`config.mk`:
```
export PLATFORM = asap7
export DESIGN_NAME = clock_set_ctrl
export DESIGN_NICKNAME = d
export VERILOG_FILES = /design/src/rtl/clock_set_ctrl.sv
export SDC_FILE = /design/constraint.sdc
export NUM_CORES = 1
export LEC_CHECK = 0
export CORE_MARGIN = 2
export CORE_UTILIZATION = 45
export CORNER = BC
export DETAILED_ROUTE_END_ITERATION = 8
export DONT_BUFFER_PORTS = 1
export MAX_ROUTING_LAYER = M5
export PLACE_DENSITY = 0.75
export SYNTH_ARGS = -nofsm -noshare
export SYNTH_HDL_FRONTEND = slang
export SYNTH_SLANG_ARGS = --single-unit
```
`constraint.sdc`:
```
# times in ps, capacitances in fF
create_clock -name master_clk -period 180 [get_ports master_clk]
set_input_delay 9 -clock master_clk [delete_from_list [all_inputs] [get_ports master_clk]]
set_output_delay 9 -clock master_clk [all_outputs]
set_load 0.5 [all_outputs]
```
`src/rtl/clock_set_ctrl.sv`:
```
// rtl/clock_set_ctrl.sv - time-set and alarm controller for digital_clock
// Edit FSM for time/alarm fields, one-cycle load strobe, and a bounded alarm ring.
module clock_set_ctrl #(
  parameter int RING_CYCLES = 1000
) (
  input  logic       master_clk,
  input  logic       reset,
  input  logic       btn_mode,
  input  logic       btn_inc,
  input  logic       alarm_en,
  input  logic [1:0] cur_hours_p1,
  input  logic [3:0] cur_hours_p2,
  input  logic [2:0] cur_minutes_p1,
  input  logic [3:0] cur_minutes_p2,
  input  logic [2:0] cur_seconds_p1,
  input  logic [3:0] cur_seconds_p2,
  output logic [2:0] state,
  output logic       load,
  output logic [1:0] load_hours_p1,
  output logic [3:0] load_hours_p2,
  output logic [2:0] load_minutes_p1,
  output logic [3:0] load_minutes_p2,
  output logic       alarm_on
);

  typedef enum logic [2:0] {
    RUN     = 3'd0,
    SET_HR  = 3'd1,
    SET_MIN = 3'd2,
    COMMIT  = 3'd3,
    ALM_HR  = 3'd4,
    ALM_MIN = 3'd5
  } state_t;

  localparam int CW = (RING_CYCLES < 2) ? 1 : $clog2(RING_CYCLES + 1);

  state_t        state_q, state_n;
  logic [5:0]    hr_q, hr_n, ahr_q, ahr_n;
  logic [6:0]    min_q, min_n, amin_q, amin_n;
  logic          load_q, load_n;
  logic          alarm_q, alarm_n;
  logic [CW-1:0] ring_q, ring_n;
  logic          match, match_d;
  logic          mode_p, inc_p;
  logic [5:0]    cur_hr;
  logic [6:0]    cur_min;

  // Fields are packed {tens, ones} so BCD literals like 6'h23 read naturally.
  function automatic logic [5:0] hr_inc(input logic [5:0] h);
    if (h == 6'h23)          return 6'h00;
    else if (h[3:0] == 4'd9) return {h[5:4] + 2'd1, 4'd0};
    else                     return {h[5:4], h[3:0] + 4'd1};
  endfunction

  function automatic logic [6:0] min_inc(input logic [6:0] m);
    if (m == 7'h59)          return 7'h00;
    else if (m[3:0] == 4'd9) return {m[6:4] + 3'd1, 4'd0};
    else                     return {m[6:4], m[3:0] + 4'd1};
  endfunction

  assign cur_hr  = {cur_hours_p1, cur_hours_p2};
  assign cur_min = {cur_minutes_p1, cur_minutes_p2};

  // A press during ringing only silences the alarm; mode beats inc.
  assign mode_p = btn_mode & ~alarm_q;
  assign inc_p  = btn_inc & ~btn_mode & ~alarm_q;

  assign match = (state_q == RUN) && alarm_en && (cur_hr == ahr_q) && (cur_min == amin_q) &&
                 (cur_seconds_p1 == 3'd0) && (cur_seconds_p2 == 4'd0);

  always_comb begin
    state_n = state_q;
    hr_n    = hr_q;
    min_n   = min_q;
    ahr_n   = ahr_q;
    amin_n  = amin_q;
    case (state_q)
      RUN: if (mode_p) begin
        state_n = SET_HR;
        hr_n    = cur_hr;
        min_n   = cur_min;
      end
      SET_HR:  if (mode_p) state_n = SET_MIN; else if (inc_p) hr_n = hr_inc(hr_q);
      SET_MIN: if (mode_p) state_n = COMMIT;  else if (inc_p) min_n = min_inc(min_q);
      COMMIT:  state_n = ALM_HR;
      ALM_HR:  if (mode_p) state_n = ALM_MIN; else if (inc_p) ahr_n = hr_inc(ahr_q);
      ALM_MIN: if (mode_p) state_n = RUN;     else if (inc_p) amin_n = min_inc(amin_q);
      default: state_n = RUN;
    endcase
    load_n = (state_n == COMMIT);

    alarm_n = alarm_q;
    ring_n  = ring_q;
    if (alarm_q && (btn_mode || btn_inc || !alarm_en)) begin
      alarm_n = 1'b0;
      ring_n  = '0;
    end else if (match && !match_d) begin
      alarm_n = 1'b1;
      ring_n  = CW'(RING_CYCLES);
    end else if (alarm_q) begin
      if (ring_q <= CW'(1)) begin
        alarm_n = 1'b0;
        ring_n  = '0;
      end else begin
        ring_n = ring_q - CW'(1);
      end
    end
  end

  always_ff @(posedge master_clk) begin
    if (reset) begin
      state_q <= RUN;
      hr_q    <= '0;
      min_q   <= '0;
      ahr_q   <= '0;
      amin_q  <= '0;
      load_q  <= 1'b0;
      alarm_q <= 1'b0;
      ring_q  <= '0;
      match_d <= 1'b0;
    end else begin
      state_q <= state_n;
      hr_q    <= hr_n;
      min_q   <= min_n;
      ahr_q   <= ahr_n;
      amin_q  <= amin_n;
      load_q  <= load_n;
      alarm_q <= alarm_n;
      ring_q  <= ring_n;
      match_d <= match;
    end
  end

  assign state           = state_q;
  assign load            = load_q;
  assign load_hours_p1   = hr_q[5:4];
  assign load_hours_p2   = hr_q[3:0];
  assign load_minutes_p1 = min_q[6:4];
  assign load_minutes_p2 = min_q[3:0];
  assign alarm_on        = alarm_q;

endmodule

```
`asap7_excerpts/config.mk`:
```
# From asap7/config.mk (excerpt)
# A value set with ?= is a default, which the design's own settings replace.
export DONT_USE_CELLS          = *x1p*_ASAP7* *xp*_ASAP7*
export DONT_USE_CELLS          += SDF* ICG*
export IO_PLACER_H             ?= M4
export IO_PLACER_V             ?= M5
export PLACE_DENSITY ?= 0.60
export MIN_ROUTING_LAYER       ?= M2
export MIN_CLK_ROUTING_LAYER   ?= M4
export MAX_ROUTING_LAYER       ?= M7
```
`asap7_excerpts/tech.lef`:
```
# From asap7/lef/asap7_tech_1x_201209.lef (excerpt)
LAYER M2
  TYPE ROUTING ;
  DIRECTION HORIZONTAL ;
  WIDTH 0.018 ;
  PITCH 0.045 0.036 ;
END M2
LAYER M3
  TYPE ROUTING ;
  DIRECTION VERTICAL ;
  PITCH 0.036 ;
  WIDTH 0.018 ;
END M3
LAYER M4
  TYPE ROUTING ;
  DIRECTION HORIZONTAL ;
  PITCH 0.048 ;
  WIDTH 0.024 ;
END M4
LAYER M5
  TYPE ROUTING ;
  DIRECTION VERTICAL ;
  PITCH 0.048 ;
  WIDTH 0.024 ;
END M5
LAYER M6
  TYPE ROUTING ;
  DIRECTION HORIZONTAL ;
  PITCH 0.064 ;
  WIDTH 0.032 ;
END M6
LAYER M7
  TYPE ROUTING ;
  DIRECTION VERTICAL ;
  PITCH 0.064 ;
  WIDTH 0.032 ;
  TYPE ROUTING ;
  DIRECTION VERTICAL ;
END M7
# From asap7/lef/asap7sc7p5t_28_R_1x_220121a.lef (excerpt)
SITE asap7sc7p5t
  CLASS CORE ;
  SIZE 0.054 BY 0.270 ;
END asap7sc7p5t
```
`asap7_excerpts/setRC.tcl`:
```
# From asap7/setRC.tcl (excerpt)
# kohm/um and fF/um, for estimates until the routed wires are extracted.
set_layer_rc -layer M2 -resistance 4.62311E-02 -capacitance 1.84542E-01
set_layer_rc -layer M3 -resistance 3.63251E-02 -capacitance 1.53955E-01
set_layer_rc -layer M4 -resistance 2.03083E-02 -capacitance 1.89434E-01
set_layer_rc -layer M5 -resistance 1.93005E-02 -capacitance 1.71593E-01
set_layer_rc -layer M6 -resistance 1.18619E-02 -capacitance 1.76146E-01
set_layer_rc -layer M7 -resistance 1.25311E-02 -capacitance 1.47030E-01
set_wire_rc -signal -resistance 3.23151E-02 -capacitance 1.73323E-01
set_wire_rc -clock -resistance 5.13971E-02 -capacitance 1.44549E-01
```
`asap7_excerpts/cells.lib`:
```
/* An excerpt, not the whole library; the values are those that the flow read. Cells: for some kinds
   of gate, the type with the most total area after synthesis of run 1. It also covers part of the
   worst setup path after layout of run 1. Delay tables are given for some arcs of that path. Of an
   arc's conditions, only those that set its delay on the path are kept. The other tables are
   samples, cut to their first index points. All files have the units and conditions of the first.
   Everything else is left out. */
/* asap7/lib/NLDM/asap7sc7p5t_AO_RVT_FF_nldm_211120.lib.gz */
library (asap7sc7p5t_AO_RVT_FF_nldm_211120) {
  delay_model : table_lookup;
  capacitive_load_unit (1,ff);
  leakage_power_unit : "1pW";
  time_unit : "1ps";
  voltage_unit : "1V";
  nom_temperature : 0;
  nom_voltage : 0.77;
  operating_conditions (PVT_0P77V_0C) {
    process : 1;
    temperature : 0;
    voltage : 0.77;
  }
  cell (AOI21x1_ASAP7_75t_R) {
    area : 0.11664;
    leakage_power () {
      value : 80.7926;
    }
    pin (Y) {
      direction : output;
      function : "(!A1 * !B) + (!A2 * !B)";
    }
    pin (A1) {
      direction : input;
      capacitance : 1.23979;
    }
    pin (A2) {
      direction : input;
      capacitance : 1.08977;
    }
    pin (B) {
      direction : input;
      capacitance : 1.24162;
    }
  }
}
/* asap7/lib/NLDM/asap7sc7p5t_INVBUF_RVT_FF_nldm_220122.lib.gz */
library (asap7sc7p5t_INVBUF_RVT_FF_nldm_211120) {
  cell (INVx1_ASAP7_75t_R) {
    area : 0.04374;
    leakage_power () {
      value : 32.6162;
    }
    pin (Y) {
      direction : output;
      function : "!A";
    }
    pin (A) {
      direction : input;
      capacitance : 0.683716;
    }
  }
}
/* asap7/lib/NLDM/asap7sc7p5t_SIMPLE_RVT_FF_nldm_211120.lib.gz */
library (asap7sc7p5t_SIMPLE_RVT_FF_nldm_250407) {
  lu_table_template (delay_template_7x7) {
    variable_1 : input_net_transition;
    variable_2 : total_output_net_capacitance;
  }
  cell (NAND2x1_ASAP7_75t_R) {
    area : 0.08748;
    cell_leakage_power : 73.0228;
    leakage_power () {
      value : 73.0228;
    }
    pin (Y) {
      direction : output;
      function : "(!A) + (!B)";
    }
    pin (A) {
      direction : input;
      capacitance : 1.07898;
    }
    pin (B) {
      direction : input;
      capacitance : 1.08055;
    }
  }
  cell (OR3x1_ASAP7_75t_R) {
    area : 0.08748;
    cell_leakage_power : 72.8067;
    leakage_power () {
      value : 72.8067;
    }
    pin (Y) {
      direction : output;
      function : "(A) + (B) + (C)";
      timing () {
        related_pin : "C";
        timing_sense : positive_unate;
        timing_type : combinational;
        cell_fall (delay_template_7x7) {
          index_1 ("5, 10, 20, 40, 80, 160, 320");
          index_2 ("0.72, 1.44, 2.88, 5.76, 11.52, 23.04, 46.08");
          values ( \
            "19.7481, 22.3152, 26.5745, 33.9556, 47.627, 74.3527, 127.546", \
            "20.6325, 23.1986, 27.4568, 34.8433, 48.5186, 75.2448, 128.466", \
            "22.3352, 24.8895, 29.1497, 36.5426, 50.231, 76.9363, 130.167", \
            "24.8863, 27.5249, 31.9081, 39.4055, 53.1461, 79.8719, 133.097", \
            "28.8688, 31.6153, 36.1276, 43.787, 57.6517, 84.5071, 137.781", \
            "35.5537, 38.5003, 43.2339, 51.0964, 65.1403, 92.0723, 145.468", \
            "46.9844, 50.262, 55.4162, 63.687, 78.1133, 105.19, 158.615" \
          );
        }
      }
    }
    pin (A) {
      direction : input;
      capacitance : 0.653695;
    }
    pin (B) {
      direction : input;
      capacitance : 0.613187;
    }
    pin (C) {
      direction : input;
      capacitance : 0.646268;
    }
  }
  cell (XNOR2x2_ASAP7_75t_R) {
    area : 0.16038;
    pin (Y) {
      direction : output;
      function : "(A * B) + (!A * !B)";
      timing () {
        related_pin : "B";
        timing_sense : negative_unate;
        timing_type : combinational;
        when : "!A";
        cell_fall (delay_template_7x7) {
          index_1 ("5, 10, 20, 40, 80, 160, 320");
          index_2 ("1.44, 2.88, 5.76, 11.52, 23.04, 46.08, 92.16");
          values ( \
            "24.56, 27.1547, 31.4057, 38.8004, 52.5193, 79.3931, 132.907", \
            "25.7601, 28.3497, 32.6001, 39.9901, 53.7281, 80.5736, 134.113", \
            "27.6704, 30.2613, 34.5213, 41.9206, 55.6373, 82.525, 136.033", \
            "30.3133, 32.8804, 37.1038, 44.4967, 58.2212, 85.0833, 138.608", \
            "34.0129, 36.5606, 40.8017, 48.1692, 61.8567, 88.7215, 142.259", \
            "38.8308, 41.4018, 45.6585, 53.0398, 66.7461, 93.5975, 147.034", \
            "44.7823, 47.3656, 51.6344, 59.0338, 72.7726, 99.6366, 153.142" \
          );
        }
      }
    }
    pin (A) {
      direction : input;
      capacitance : 1.08224;
    }
    pin (B) {
      direction : input;
      capacitance : 1.01434;
    }
  }
}
/* asap7/lib/NLDM/asap7sc7p5t_SEQ_RVT_FF_nldm_220123.lib */
library (asap7sc7p5t_SEQ_RVT_FF_nldm_220123) {
  lu_table_template (delay_template_7x7) {
    variable_1 : input_net_transition;
    variable_2 : total_output_net_capacitance;
  }
  power_lut_template (passive_power_template_7x1) {
    variable_1 : input_transition_time;
  }
  cell (DFFHQNx1_ASAP7_75t_R) {
    area : 0.2916;
    leakage_power () {
      value : 150.698;
    }
    pin (QN) {
      direction : output;
      function : "IQN";
      timing () {
        related_pin : "CLK";
        timing_sense : non_unate;
        timing_type : rising_edge;
        cell_rise (delay_template_7x7) {
          index_1 ("5, 10, 20, 40, 80, 160, 320");
          index_2 ("0.72, 1.44, 2.88, 5.76, 11.52, 23.04, 46.08");
          values ( \
            "33.7549, 37.0862, 42.5329, 51.6495, 67.6078, 98.0141, 158.312", \
            "35.3278, 38.6193, 44.0722, 53.2093, 69.1807, 99.5755, 159.863", \
            "37.8917, 41.225, 46.6707, 55.7888, 71.7458, 102.15, 162.447", \
            "41.5975, 44.9369, 50.3807, 59.4977, 75.4545, 105.863, 166.15", \
            "46.4214, 49.7606, 55.2055, 64.3239, 80.2705, 110.691, 170.977", \
            "52.6827, 56.0193, 61.4665, 70.5944, 86.5556, 116.977, 177.287", \
            "60.1412, 63.481, 68.9239, 78.0464, 94.0076, 124.42, 184.711" \
          );
        }
      }
    }
    pin (CLK) {
      direction : input;
      capacitance : 0.52201;
      internal_power () {
        when : "(!D * !QN)";
        fall_power (passive_power_template_7x1) {
          index_1 ("5, 10, 20");
          values ( \
            "0.729938, 0.724046, 0.718802" \
          );
        }
      }
    }
    pin (D) {
      direction : input;
      capacitance : 0.62135;
    }
    ff (IQN,IQNN) {
      clocked_on : "CLK";
      next_state : "!D";
    }
  }
}
```
# Use of the excerpt's cells after synthesis of run 1
# synth_cell_usage
lib_cell	count	area_um2
DFFHQNx1	42	12.247
AOI21x1	27	3.149
NAND2x1	25	2.187
OR3x1	23	2.012
INVx1	41	1.793
XNOR2x2	11	1.764
types not in the excerpt (30)	162	17.044
all cells	331	40.197

# Cell delays on the worst setup path of the routed design of run 1
# With extracted wires. A load is pins plus wire; the timer also models wire resistance, so a delay can differ from the table's value at that load.
# layout_launch
path_type	register to register
launch_clock_arrival_ps	39.0
# layout_path_arcs
lib_cell	arc	edges	wire_delay_in_ps	input_transition_ps	output_load_fF	cell_delay_ps	out_arrival_ps
DFFHQNx1	CLK to QN	rise to rise	0.0	26.6	1.82	43.9	82.9
XNOR2x2	B to Y	rise to fall	0.1	19.8	0.72	26.3	109.3
OR4x1	C to Y	fall to fall	0.1	6.7	0.64	25.0	134.3
OR5x1	A to Y	fall to fall	0.0	9.3	1.50	29.0	163.4
OR3x1	C to Y	fall to fall	0.1	15.7	2.91	28.4	191.9
BUFx3	A to Y	fall to fall	0.3	19.7	4.92	20.1	212.3
AOI21x1	A1 to Y	fall to rise	0.5	12.3	0.90	8.9	221.7
# layout_path_end
t_arrival_ps	221.8
required_ps	210.4
path_slack_ps	-11.4

==> results of run 1 <==
layout by cell type (no fill, tap or decap), drive strengths merged, types with 4 or more instances in the layout:
cell,n
OR4,12
OAI21,4
AOI21,27
DFFHQN,42
NAND2,25
XNOR2,16
AO21,30
NOR2,9
INV,42
BUF,89
OA211,8
OA21,17
AND3,14
AND2,11
OR3,25
AND4,8
OR5,5
path summary, 6_finish.rpt:
kind	startpoint	end	slack, ps	depth (start not counted)
worst max-delay path	amin_q[4]	ring_q[3]	-11	6
worst min-delay path	btn_mode	hr_q[2]	2	3
worst max register to register	amin_q[4]	ring_q[3]	-11	6
worst min register to register	ring_q[9]	ring_q[9]	47	2
per-layer routing:
| layer | up-vias | wire [um] | track usage |
|---|---|---|---|
| M1 | 1288 | - | - |
| M2 | 1724 | 303 | 0.120 |
| M3 | 188 | 441 | 0.126 |
| M4 | 32 | 108 | 0.0288 |
| M5 | 0 | 40 | 0.0175 |
| M6 | 0 | 0 | - |
| M7 | - | 0 | - |
worst reg2reg max path, stage by stage, from the launching register on:
cell and delay, ps:
DFFHQNx1 44, XNOR2x2 26, OR4x1 25, OR5x1 29, OR3x1 29, BUFx3 20
AOI21x1 9
through the flow:
| stage | total power (W) | util | setup TNS (ps) | cells |
|---|---|---|---|---|
| 2_1_floorplan | 0.000505 | - | -79.9 | 331 |
| 3_3_place_gp | 0.000523 | 0.514 | -64.3 | 423 |
| 3_5_place_dp | 0.000524 | 0.514 | -81.8 | 423 |
| 4_1_cts | 0.000695 | 0.551 | -72.7 | 466 |
| 5_1_grt | 0.000718 | 0.557 | -170 | 470 |
| 6_report | 0.000696 | 0.557 | -101 | 470 |
flip-flops by register name, indices dropped and copies added, names as in the netlist:
| signal | cells |
|---|---|
| load | 1 |
| alarm_on | 1 |
| match_d | 1 |
| ring_q | 10 |
| hr_q | 6 |
| min_q | 7 |
| state | 3 |
| ahr_q | 6 |
| amin_q | 7 |
synthesized netlist by cell type (all sizes together), types with 9 or more instances:
| cell | number |
|---|---|
| OA21 | 17 |
| AND2 | 11 |
| NAND2 | 25 |
| XNOR2 | 16 |
| BUF | 18 |
| DFFHQN | 42 |
| NOR2 | 9 |
| INV | 42 |
| AOI21 | 27 |
| AO21 | 30 |
| AND3 | 14 |
| OR3 | 25 |
| OR4 | 12 |
logic make-up after synthesis:
logic type | count (synthesis)
AND/OR/NAND/NOR | 115
XOR/XNOR | 18
buffers and inverters | 60
AO/OA/AOI/OAI | 96
flip-flops | 42
what timing repair did:
action,4_1_cts,5_1_grt
cloned,0,2
setup buffers,1,1
endpoints found under the hold margin,31,1
hold buffers,35,1
setup endpoints to repair,16,25
pin swaps,0,12
resized for setup,1,7
layout make-up:
| type | instances | area (um^2) |
|---|---|---|
| clock buffer | 7 | 0.510 |
| fill | 444 | 38.2 |
| inverter | 42 | 2.00 |
| multi-input combinational | 229 | 24.4 |
| sequential | 42 | 12.3 |
| tap | 68 | 1.98 |
| timing repair buffer | 82 | 6.87 |
power groups by stage:
stage / Clock [W] / Combinational [W] / Sequential (W)
floorplan: 0 / 0.000115 / 0.000389
global placement: 0 / 0.000133 / 0.000390
detailed placement: 0 / 0.000133 / 0.000390
CTS: 0.000162 / 0.000156 / 0.000376
global route: 0.000175 / 0.000166 / 0.000378
finish: 0.000162 / 0.000158 / 0.000376
==> results by group, run 1 <==
Synthesis
  – Synth top area share: 0.305
  – Synth unique cells: 36
  – Post-Synthesis Cells: 331
  – Post-synth ARST share: 0
  – Yosys warns: 1
  – Simple-Gate Fraction of Synth Area: 0.270
  – Syn nets: 356
  – Dominant cell type by area after synthesis: DFFHQNx1
  – Register area share after synthesis: 0.305
  – Top FF cell, synth: DFFHQNx1
  – Largest family of logic cells by synthesized area: simple AND/OR/NAND/NOR gates
  – Post-synthesis compound-gate area fraction: 0.262
  – Ranking of synthesized cells by area: DFFHQNx1, AOI21x1, AO21x1
  – Adder-Cell Fraction of Synth Area: 0
  – Synth Register Bits: 42
  – Xor/xnor share of the synthesized area: 0.0736
  – Cell area after synthesis: ~40 um^2
  – Synthesized area per cell: 0.121 um^2

Placement
  – GP Congestion: 0.614
  – DP Area: about 44 um^2
  – Post-Place Setup Slack: -8.55 ps
  – DP Wirelength: 675 um
  – Port buffer count: 0

Route
  – Post-route ant nets: 0
  – Detailed-route DRC error count: 0
  – Vias: roughly 3200
  – Wirelength per Cell: 1.90 um
  – DR vias/cell: 6.88
  – Total iterations of the first detailed-routing run: 4
  – Final WL: 894 um
  – Drt initial violations: 85

Power
  – VDD IR max: about 3.4 mV
  – P_leak: between 30 and 40 nW
  – Flop pwr share: 0.541
  – Net load switching power: 0.000198 W
  – Net Sw Frac: 0.284
  – Clk network pwr share: 0.232
  – Comb pwr share: 0.227
  – Int Pwr: approximately 0.0005 W
  – Power density cells: 14500 nW/um^2

Timing
  – Fmax: roughly 5200 MHz
  – Crit share post-route: 1.06
  – Final setup viols: 16
  – Slew Viols, Final: 0
  – Final Skew: 3.47 ps
  – Slew HR: 0.728
  – Fin. Hold Viols: 0
  – Post-route setup slack: -11.4 ps
  – Least-Margin Pin Slew: 86.9 ps
  – Hold WS: 1.57 ps
  – Min cycle time layout: 191 ps
  – RSZ-0062 raised after global routing: yes

Floorplanning
  – Die X-Extent: 13.5 um
  – DIE AREA: 181 um^2
  – # IOs: 43
  – Rows: 34
  – Starting Density: 0.466
  – Core area: 86.3 um^2
  – Die height: 13.5 um

Clocking
  – H-tree depth: 2
  – Clock transition at path regs: between 20 and 30 ps
  – Clk Latency, worst-skew pair: between 30 and 40 ps
  – Count of clock tree sinks: 42
  – Total CTS buffers: 5
  – Clock Tree Root: BUFx2
  – TritonCTS clock tree: built
  – Maximum buffer depth of the clock tree: 2

Finish
  – Area grow syn2layout: 19.5%
  – Post-Layout Inst Area: 48.0 um^2
  – Share of cells above drive strength 1: 0.381
  – # diodes: 0
  – Final nets: 427

Setup path
  – Worst setup path class: flop to flop
  – Crit-path max FO: 5
  – CP Capture Type: flop
  – Crit path DAT: 222 ps
  – Slowest-stage cell, CP: DFFHQNx1
  – Max incr delay on CP: 44 ps
  – Crit start category: flop
  – Critical Path RT: 210 ps
  – Cells along the critical path: XNOR2x2 > OR4x1 > OR5x1 > OR3x1 > BUFx3 > AOI21x1
  – CP delay by family, top: simple AND/OR/NAND/NOR gates
  – CP Buf/Inv Count: 1

Global route
  – Vias in the first global route: 3053
  – GR Overflow Total: 0
  – First-pass GRT wire length: 1430 um
  – Largest net degree at the start of global routing: 18
  – All-Layer GR Usage: 0.0783

Outcome
  – Status: finished, violations left
  – Failing checks: setup timing

Run
  – Max_cap viols: 0

Worst hold path
  – HP Class: primary input to flop
(Power assumes the default switching activity.)
==> inputs of run 2 (changes only) <==
Settings changed: SETUP_SLACK_MARGIN set to 30.0.
==> run 2 against run 1 <==
Against the previous run:
- the run still ends with setup timing unresolved
- die area did not move
- global-route usage grew 0.33 points
- flip-flop and latch count unchanged
- design area rose by 6.0%
- register-to-register slack hardly changed
- critical path depth unchanged
- combinational power rose by 15%
- sequential share of layout area shrank 1.4 points
- first-iteration DRC count is 24% higher
- critical endpoint is now ring_q[7]
==> results by group, run 2 (synthesis gave the netlist of run 1 again) <==
Global route
  – GR Overflow Total: 0 (unchanged)
  – Largest net degree at the start of global routing: 18 (unchanged)
  – All-Layer GR Usage: 0.0816 (was 0.0783)
  – First-pass GRT wire length: 1480 um (was 1430 um)
  – Vias in the first global route: 3214 (was 3053)

Setup path
  – Crit path DAT: 223 ps (was 222 ps)
  – Slowest-stage cell, CP: DFFHQNx1 (unchanged)
  – CP delay by family, top: simple AND/OR/NAND/NOR gates (unchanged)
  – Critical Path RT: 212 ps (was 210 ps)
  – Cells along the critical path: XNOR2x2 > OR4x1 > OR5x1 > OR3x1 > BUFx3 > AOI21x1 (unchanged)
  – Crit start category: flop (unchanged)
  – CP Buf/Inv Count: 1 (unchanged)
  – Max incr delay on CP: 44 ps (about the same)
  – Worst setup path class: flop to flop (unchanged)
  – CP Capture Type: flop (unchanged)
  – Crit-path max FO: 5 (unchanged)

Route
  – Wirelength per Cell: 1.97 um (was 1.90 um)
  – WL M2: 324 um (was 303 um)
  – DR vias/cell: 6.86 (was 6.88)
  – Total iterations of the first detailed-routing run: 5 (was 4)
  – Final WL: 965 um (was 894 um)
  – Vias: 3356 (was 3232)
  – Detailed-route DRC error count: 0 (unchanged)
  – Drt initial violations: 105 (was 85)
  – Routed wl M4: 108 um (unchanged)
  – Routed wl M3: 498 um (was 441 um)
  – Post-route ant nets: 0 (unchanged)

Placement
  – Port buffer count: 0 (unchanged)
  – GP Congestion: 0.630 (was 0.614)
  – DP Wirelength: 683 um (was 675 um)
  – DP Area: 44.3 um^2 (was 44.4 um^2)
  – Dpl cells: 423 (unchanged)

Timing
  – Final Skew: 4.07 ps (was 3.47 ps)
  – Post-route setup slack: -11.6 ps (was -11.4 ps)
  – Slew HR: 0.708 (was 0.728)
  – Final setup viols: 19 (was 16)
  – Min cycle time layout: 192 ps (was 191 ps)
  – Setup_tns: -119 ps (was -101 ps)
  – Fmax: 5220 MHz (about the same)
  – Crit share post-route: 1.06 (about the same)
  – Slew Viols, Final: 0 (unchanged)
  – RSZ-0062 raised after global routing: yes (unchanged)
  – Least-Margin Pin Slew: 93.4 ps (was 86.9 ps)
  – Fin. Hold Viols: 0 (unchanged)

Finish
  – Final nets: 445 (was 427)
  – Biggest regs: ring_q: 10 flops, amin_q: 7 flops, min_q: 7 flops (unchanged)
  – Post-Layout Inst Area: 50.9 um^2 (was 48.0 um^2)
  – # diodes: 0 (unchanged)
  – Biggest register: ring_q (unchanged)
  – Final Non-Filler Cells: 489 (was 470)
  – Largest register FFs: 10 (unchanged)
  – Area grow syn2layout: 26.7% (was 19.5%)
  – Share of cells above drive strength 1: 0.423 (was 0.381)
  – Most frequent cells in the layout: BUFx2, BUFx3, DFFHQNx1, INVx1, AO21x1 (unchanged)

Floorplanning
  – Starting Density: 0.466 (unchanged)
  – Rows: 34 (unchanged)
  – Die height: 13.5 um (unchanged)
  – Core area: 86.3 um^2 (unchanged)
  – Die X-Extent: 13.5 um (unchanged)
  – # IOs: 43 (unchanged)
  – DIE AREA: 181 um^2 (unchanged)

Outcome
  – Status: finished, violations left (unchanged)
  – Failing checks: setup timing (unchanged)

Power
  – Power density cells: 15100 nW/um^2 (was 14500 nW/um^2)
  – P_leak: 37.2 nW (was 33.4 nW)
  – Pwr Total: 0.000769 W (was 0.000696 W)
  – VDD IR max: 4.87 mV (was 3.40 mV)

Clocking
  – Count of clock tree sinks: 42 (unchanged)
  – H-tree depth: 2 (unchanged)
  – Clock Tree Root: BUFx2 (unchanged)
  – Total CTS buffers: 5 (unchanged)
  – Maximum buffer depth of the clock tree: 2 (unchanged)
  – Clock transition at path regs: 28 ps (was 27 ps)
  – Clk Latency, worst-skew pair: 41 ps (was 40 ps)
  – TritonCTS clock tree: built (unchanged)

Run
  – Max_cap viols: 0 (unchanged)

Worst hold path
  – HP Class: primary input to flop (unchanged)
[run 2: final timing paths]
kind	depth (start not counted)	to	from	slack, ps
setup reg to reg	6	ring_q[7]	amin_q[4]	-12
hold / removal	5	match_d	cur_hours_p2[2]	1
setup / recovery	6	ring_q[7]	amin_q[4]	-12
hold reg to reg	2	ring_q[9]	ring_q[9]	47
[run 2: power breakdown]
group	total (W)	internal, W	leakage, nW	switching, W
logic	0.000181	0.0000966	29.6	0.0000844
registers	0.000377	0.000365	7.03	0.0000115
clock network	0.000211	0.0000955	0.576	0.000116
total	0.000769	0.000558	37.2	0.000212
[run 2: final cells by class]
type / count / area (um^2)
Inverter: 42 / 2.06
Sequential cell: 42 / 12.3
Timing Repair Buffer: 100 / 9.20
Tap cell: 68 / 1.98
Clock buffer: 8 / 0.787
Multi-Input combinational cell: 229 / 24.6
Fill cell: 390 / 35.3
[run 2: layer usage]
metal | track usage | up-vias | share of wire
M7 | - | - | 0
M6 | - | 0 | 0
M5 | 0.0155 | 0 | 0.034
M4 | 0.0272 | 30 | 0.11
M3 | 0.140 | 220 | 0.52
M2 | 0.120 | 1781 | 0.34
M1 | - | 1325 | -
[run 2: per-stage QoR]
step / util / hold slack, ps / setup WS (ps)
after floorplan: - / 17.0 / -9.99
after global placement: 0.514 / 8.84 / -11.9
after detailed placement: 0.514 / 9.18 / -13.5
after CTS: 0.579 / 0.0103 / -9.66
after global routing: 0.590 / 0.165 / -15.5
final: 0.590 / 0.959 / -11.6
[run 2: worst min-delay path: stages]
cell,delay [ps]
XNOR2x1,6
OR4x1,11
OR3x1,12
OR3x1,11
INVx1,5
[run 2: repair_timing]
action | in CTS | in global routing
cloned | 1 | 2
gates resized for setup | 30 | 6
hold endpoints to repair | 31 | 3
hold buffers | 35 | 3
pin swaps | 34 | 13
setup buffers | 13 | 4
endpoints found under the setup margin | 41 | 42
==> inputs of run 3 (changes only) <==
Settings changed: PLACE_DENSITY 0.75 to unset.
==> run 3 against run 2 <==
Against the previous run:
- the flow still finishes with violations (setup timing)
- sequential share of layout area shrank 0.41 points
- global-route usage rose by 0.18 points
- clock power grew 2%
- largest cell class unchanged
- largest power group unchanged
- first-iteration DRC count shrank 46%
- critical path depth did not move
- routed wire length grew 0.41%
- flip-flop and latch count unchanged
- core utilization rose by 1.0 points
- critical endpoint is now ring_q[9]
- total power rose by 1.1%
- fmax down 0.97%
==> results by group, run 3 (synthesis gave the netlist of run 1 again) <==
Placement
  – Port buffer count: 0 (unchanged)
  – DP Wirelength: 701 um (was 683 um)
  – GP Congestion: 0.622 (was 0.630)

Timing
  – Post-route setup slack: -13.5 ps (was -11.6 ps)
  – Slew HR: 0.727 (was 0.708)
  – Fmax: 5170 MHz (was 5220 MHz)
  – Hold WS: 0.660 ps (was 0.959 ps)
  – Crit share post-route: 1.07 (was 1.06)
  – RSZ-0062 raised after global routing: yes (unchanged)
  – Slew Viols, Final: 0 (unchanged)
  – Final setup viols: 20 (was 19)
  – Least-Margin Pin Slew: 87.3 ps (was 93.4 ps)
  – Fin. Hold Viols: 0 (unchanged)
  – Min cycle time layout: 193 ps (was 192 ps)
  – Final Skew: 3.46 ps (was 4.07 ps)

Setup path
  – CP delay by family, top: simple AND/OR/NAND/NOR gates (unchanged)
  – Max incr delay on CP: 44 ps (about the same)
  – Crit path DAT: 225 ps (was 223 ps)
  – Slowest-stage cell, CP: DFFHQNx1 (unchanged)
  – Worst setup path class: flop to flop (unchanged)
  – Cells along the critical path: XNOR2x2 > OR4x1 > OR3x1 > OR3x1 > BUFx3 > AOI21x1 (was XNOR2x2 > OR4x1 > OR5x1 > OR3x1 > BUFx3 > AOI21x1)
  – Critical Path RT: 211 ps (was 212 ps)
  – Crit start category: flop (unchanged)
  – CP Capture Type: flop (unchanged)
  – CP Buf/Inv Count: 1 (unchanged)
  – Most common cell on crit path: OR3x1
  – Crit-path max FO: 5 (unchanged)

Route
  – Drt initial violations: 57 (was 105)
  – Final WL: 969 um (was 965 um)
  – Detailed-route DRC error count: 0 (unchanged)
  – Vias: 3257 (was 3356)
  – Total iterations of the first detailed-routing run: 2 (was 5)
  – Wirelength per Cell: 1.95 um (was 1.97 um)
  – Post-route ant nets: 0 (unchanged)
  – DR vias/cell: 6.55 (was 6.86)

Clocking
  – Clock Tree Root: BUFx2 (unchanged)
  – Clock transition at path regs: 29 ps (was 28 ps)
  – TritonCTS clock tree: built (unchanged)
  – Maximum buffer depth of the clock tree: 2 (unchanged)
  – Count of clock tree sinks: 42 (unchanged)
  – Total CTS buffers: 5 (unchanged)
  – Clk Latency, worst-skew pair: 41 ps (about the same)
  – H-tree depth: 2 (unchanged)

Global route
  – Largest net degree at the start of global routing: 20 (was 18)
  – All-Layer GR Usage: 0.0834 (was 0.0816)
  – GR Overflow Total: 0 (unchanged)
  – Vias in the first global route: 3044 (was 3214)
  – First-pass GRT wire length: 1500 um (was 1480 um)

Finish
  – Largest register FFs: 10 (unchanged)
  – Biggest regs: ring_q: 10 flops, amin_q: 7 flops, min_q: 7 flops (unchanged)
  – Area grow syn2layout: 28.9% (was 26.7%)
  – # diodes: 0 (unchanged)
  – Final nets: 453 (was 445)
  – Share of cells above drive strength 1: 0.438 (was 0.423)
  – Most common cell after layout, fill and taps aside: BUFx3
  – Most frequent cells in the layout: BUFx3, BUFx2, DFFHQNx1, INVx1, AO21x1 (was BUFx2, BUFx3, DFFHQNx1, INVx1, AO21x1)
  – Final Util: 0.601 (was 0.590)
  – Biggest register: ring_q (unchanged)

Floorplanning
  – Die X-Extent: 13.5 um (unchanged)
  – # IOs: 43 (unchanged)
  – Rows: 34 (unchanged)
  – DIE AREA: 181 um^2 (unchanged)
  – Core area: 86.3 um^2 (unchanged)
  – Die height: 13.5 um (unchanged)
  – Starting Density: 0.466 (unchanged)

Run
  – Max_cap viols: 0 (unchanged)

Outcome
  – Status: finished, violations left (unchanged)
  – Failing checks: setup timing (unchanged)

Worst hold path
  – HP Class: primary input to flop (unchanged)

Power
  – Power density cells: 15000 nW/um^2 (was 15100 nW/um^2)
  – P_leak: 38.1 nW (was 37.2 nW)
  – VDD IR max: 4.69 mV (was 4.87 mV)
run 3: cell count changes in the layout (fill, tap and decap cells not counted), sizes merged:
| cell | delta |
|---|---|
| BUF | +8 |
run 3: through the flow:
stage	TNS [ps]	setup WS (ps)	total power (W)	area, um^2	instances
final	-151	-13.5	0.000778	51.8	497
after global routing	-251	-18.0	0.000800	51.8	497
after CTS	-121	-12.2	0.000775	50.6	488
after detailed placement	-113	-10.4	0.000533	45.2	430
after global placement	-85.6	-8.82	0.000533	45.2	430
after floorplan	-77.6	-9.99	0.000507	40.4	331
run 3: routing by layer:
| metal | wire length, um | track usage |
|---|---|---|
| M6 | 0 | - |
| M7 | 0 | - |
| M5 | 40 | 0.0180 |
| M2 | 378 | 0.140 |
| M4 | 89 | 0.0250 |
| M3 | 460 | 0.128 |
run 3: cell type report:
class / instances / area, um^2
inverters: 42 / 2.04
repair buffers: 108 / 9.86
fillers: 501 / 34.5
multi-input cells: 229 / 24.8
clock buffers: 8 / 0.787
flip-flops and latches: 42 / 12.3
well taps: 68 / 1.98
run 3: path summary, 6_finish.rpt:
| kind | cells past startpoint | startpoint | slack [ps] | end |
|---|---|---|---|---|
| max | 6 | amin_q[6] | -13 | ring_q[9] |
| min | 4 | btn_mode | 0.7 | min_q[4] |
| max reg2reg | 6 | amin_q[6] | -13 | ring_q[9] |
| min reg2reg | 2 | ring_q[9] | 47 | ring_q[9] |
run 3: worst register-to-register path, stage delays in order, from the launching register on:
cell,delay [ps]
DFFHQNx1,44
XNOR2x2,30
OR4x1,30
OR3x1,23
OR3x1,28
BUFx3,21
AOI21x1,9
run 3: power breakdown:
group	internal [W]	total [W]	switching, W
clock network	0.0000958	0.000216	0.000120
logic	0.000101	0.000185	0.0000845
registers	0.000366	0.000377	0.0000116
run 3: timing repair:
item                       CTS  global route
gates resized for setup     19             7
setup endpoints to repair   39            40
setup buffers               10             5
pin swaps                   18            10
hold buffers                38             3
hold endpoints to repair    35             3
cloned                       2             1
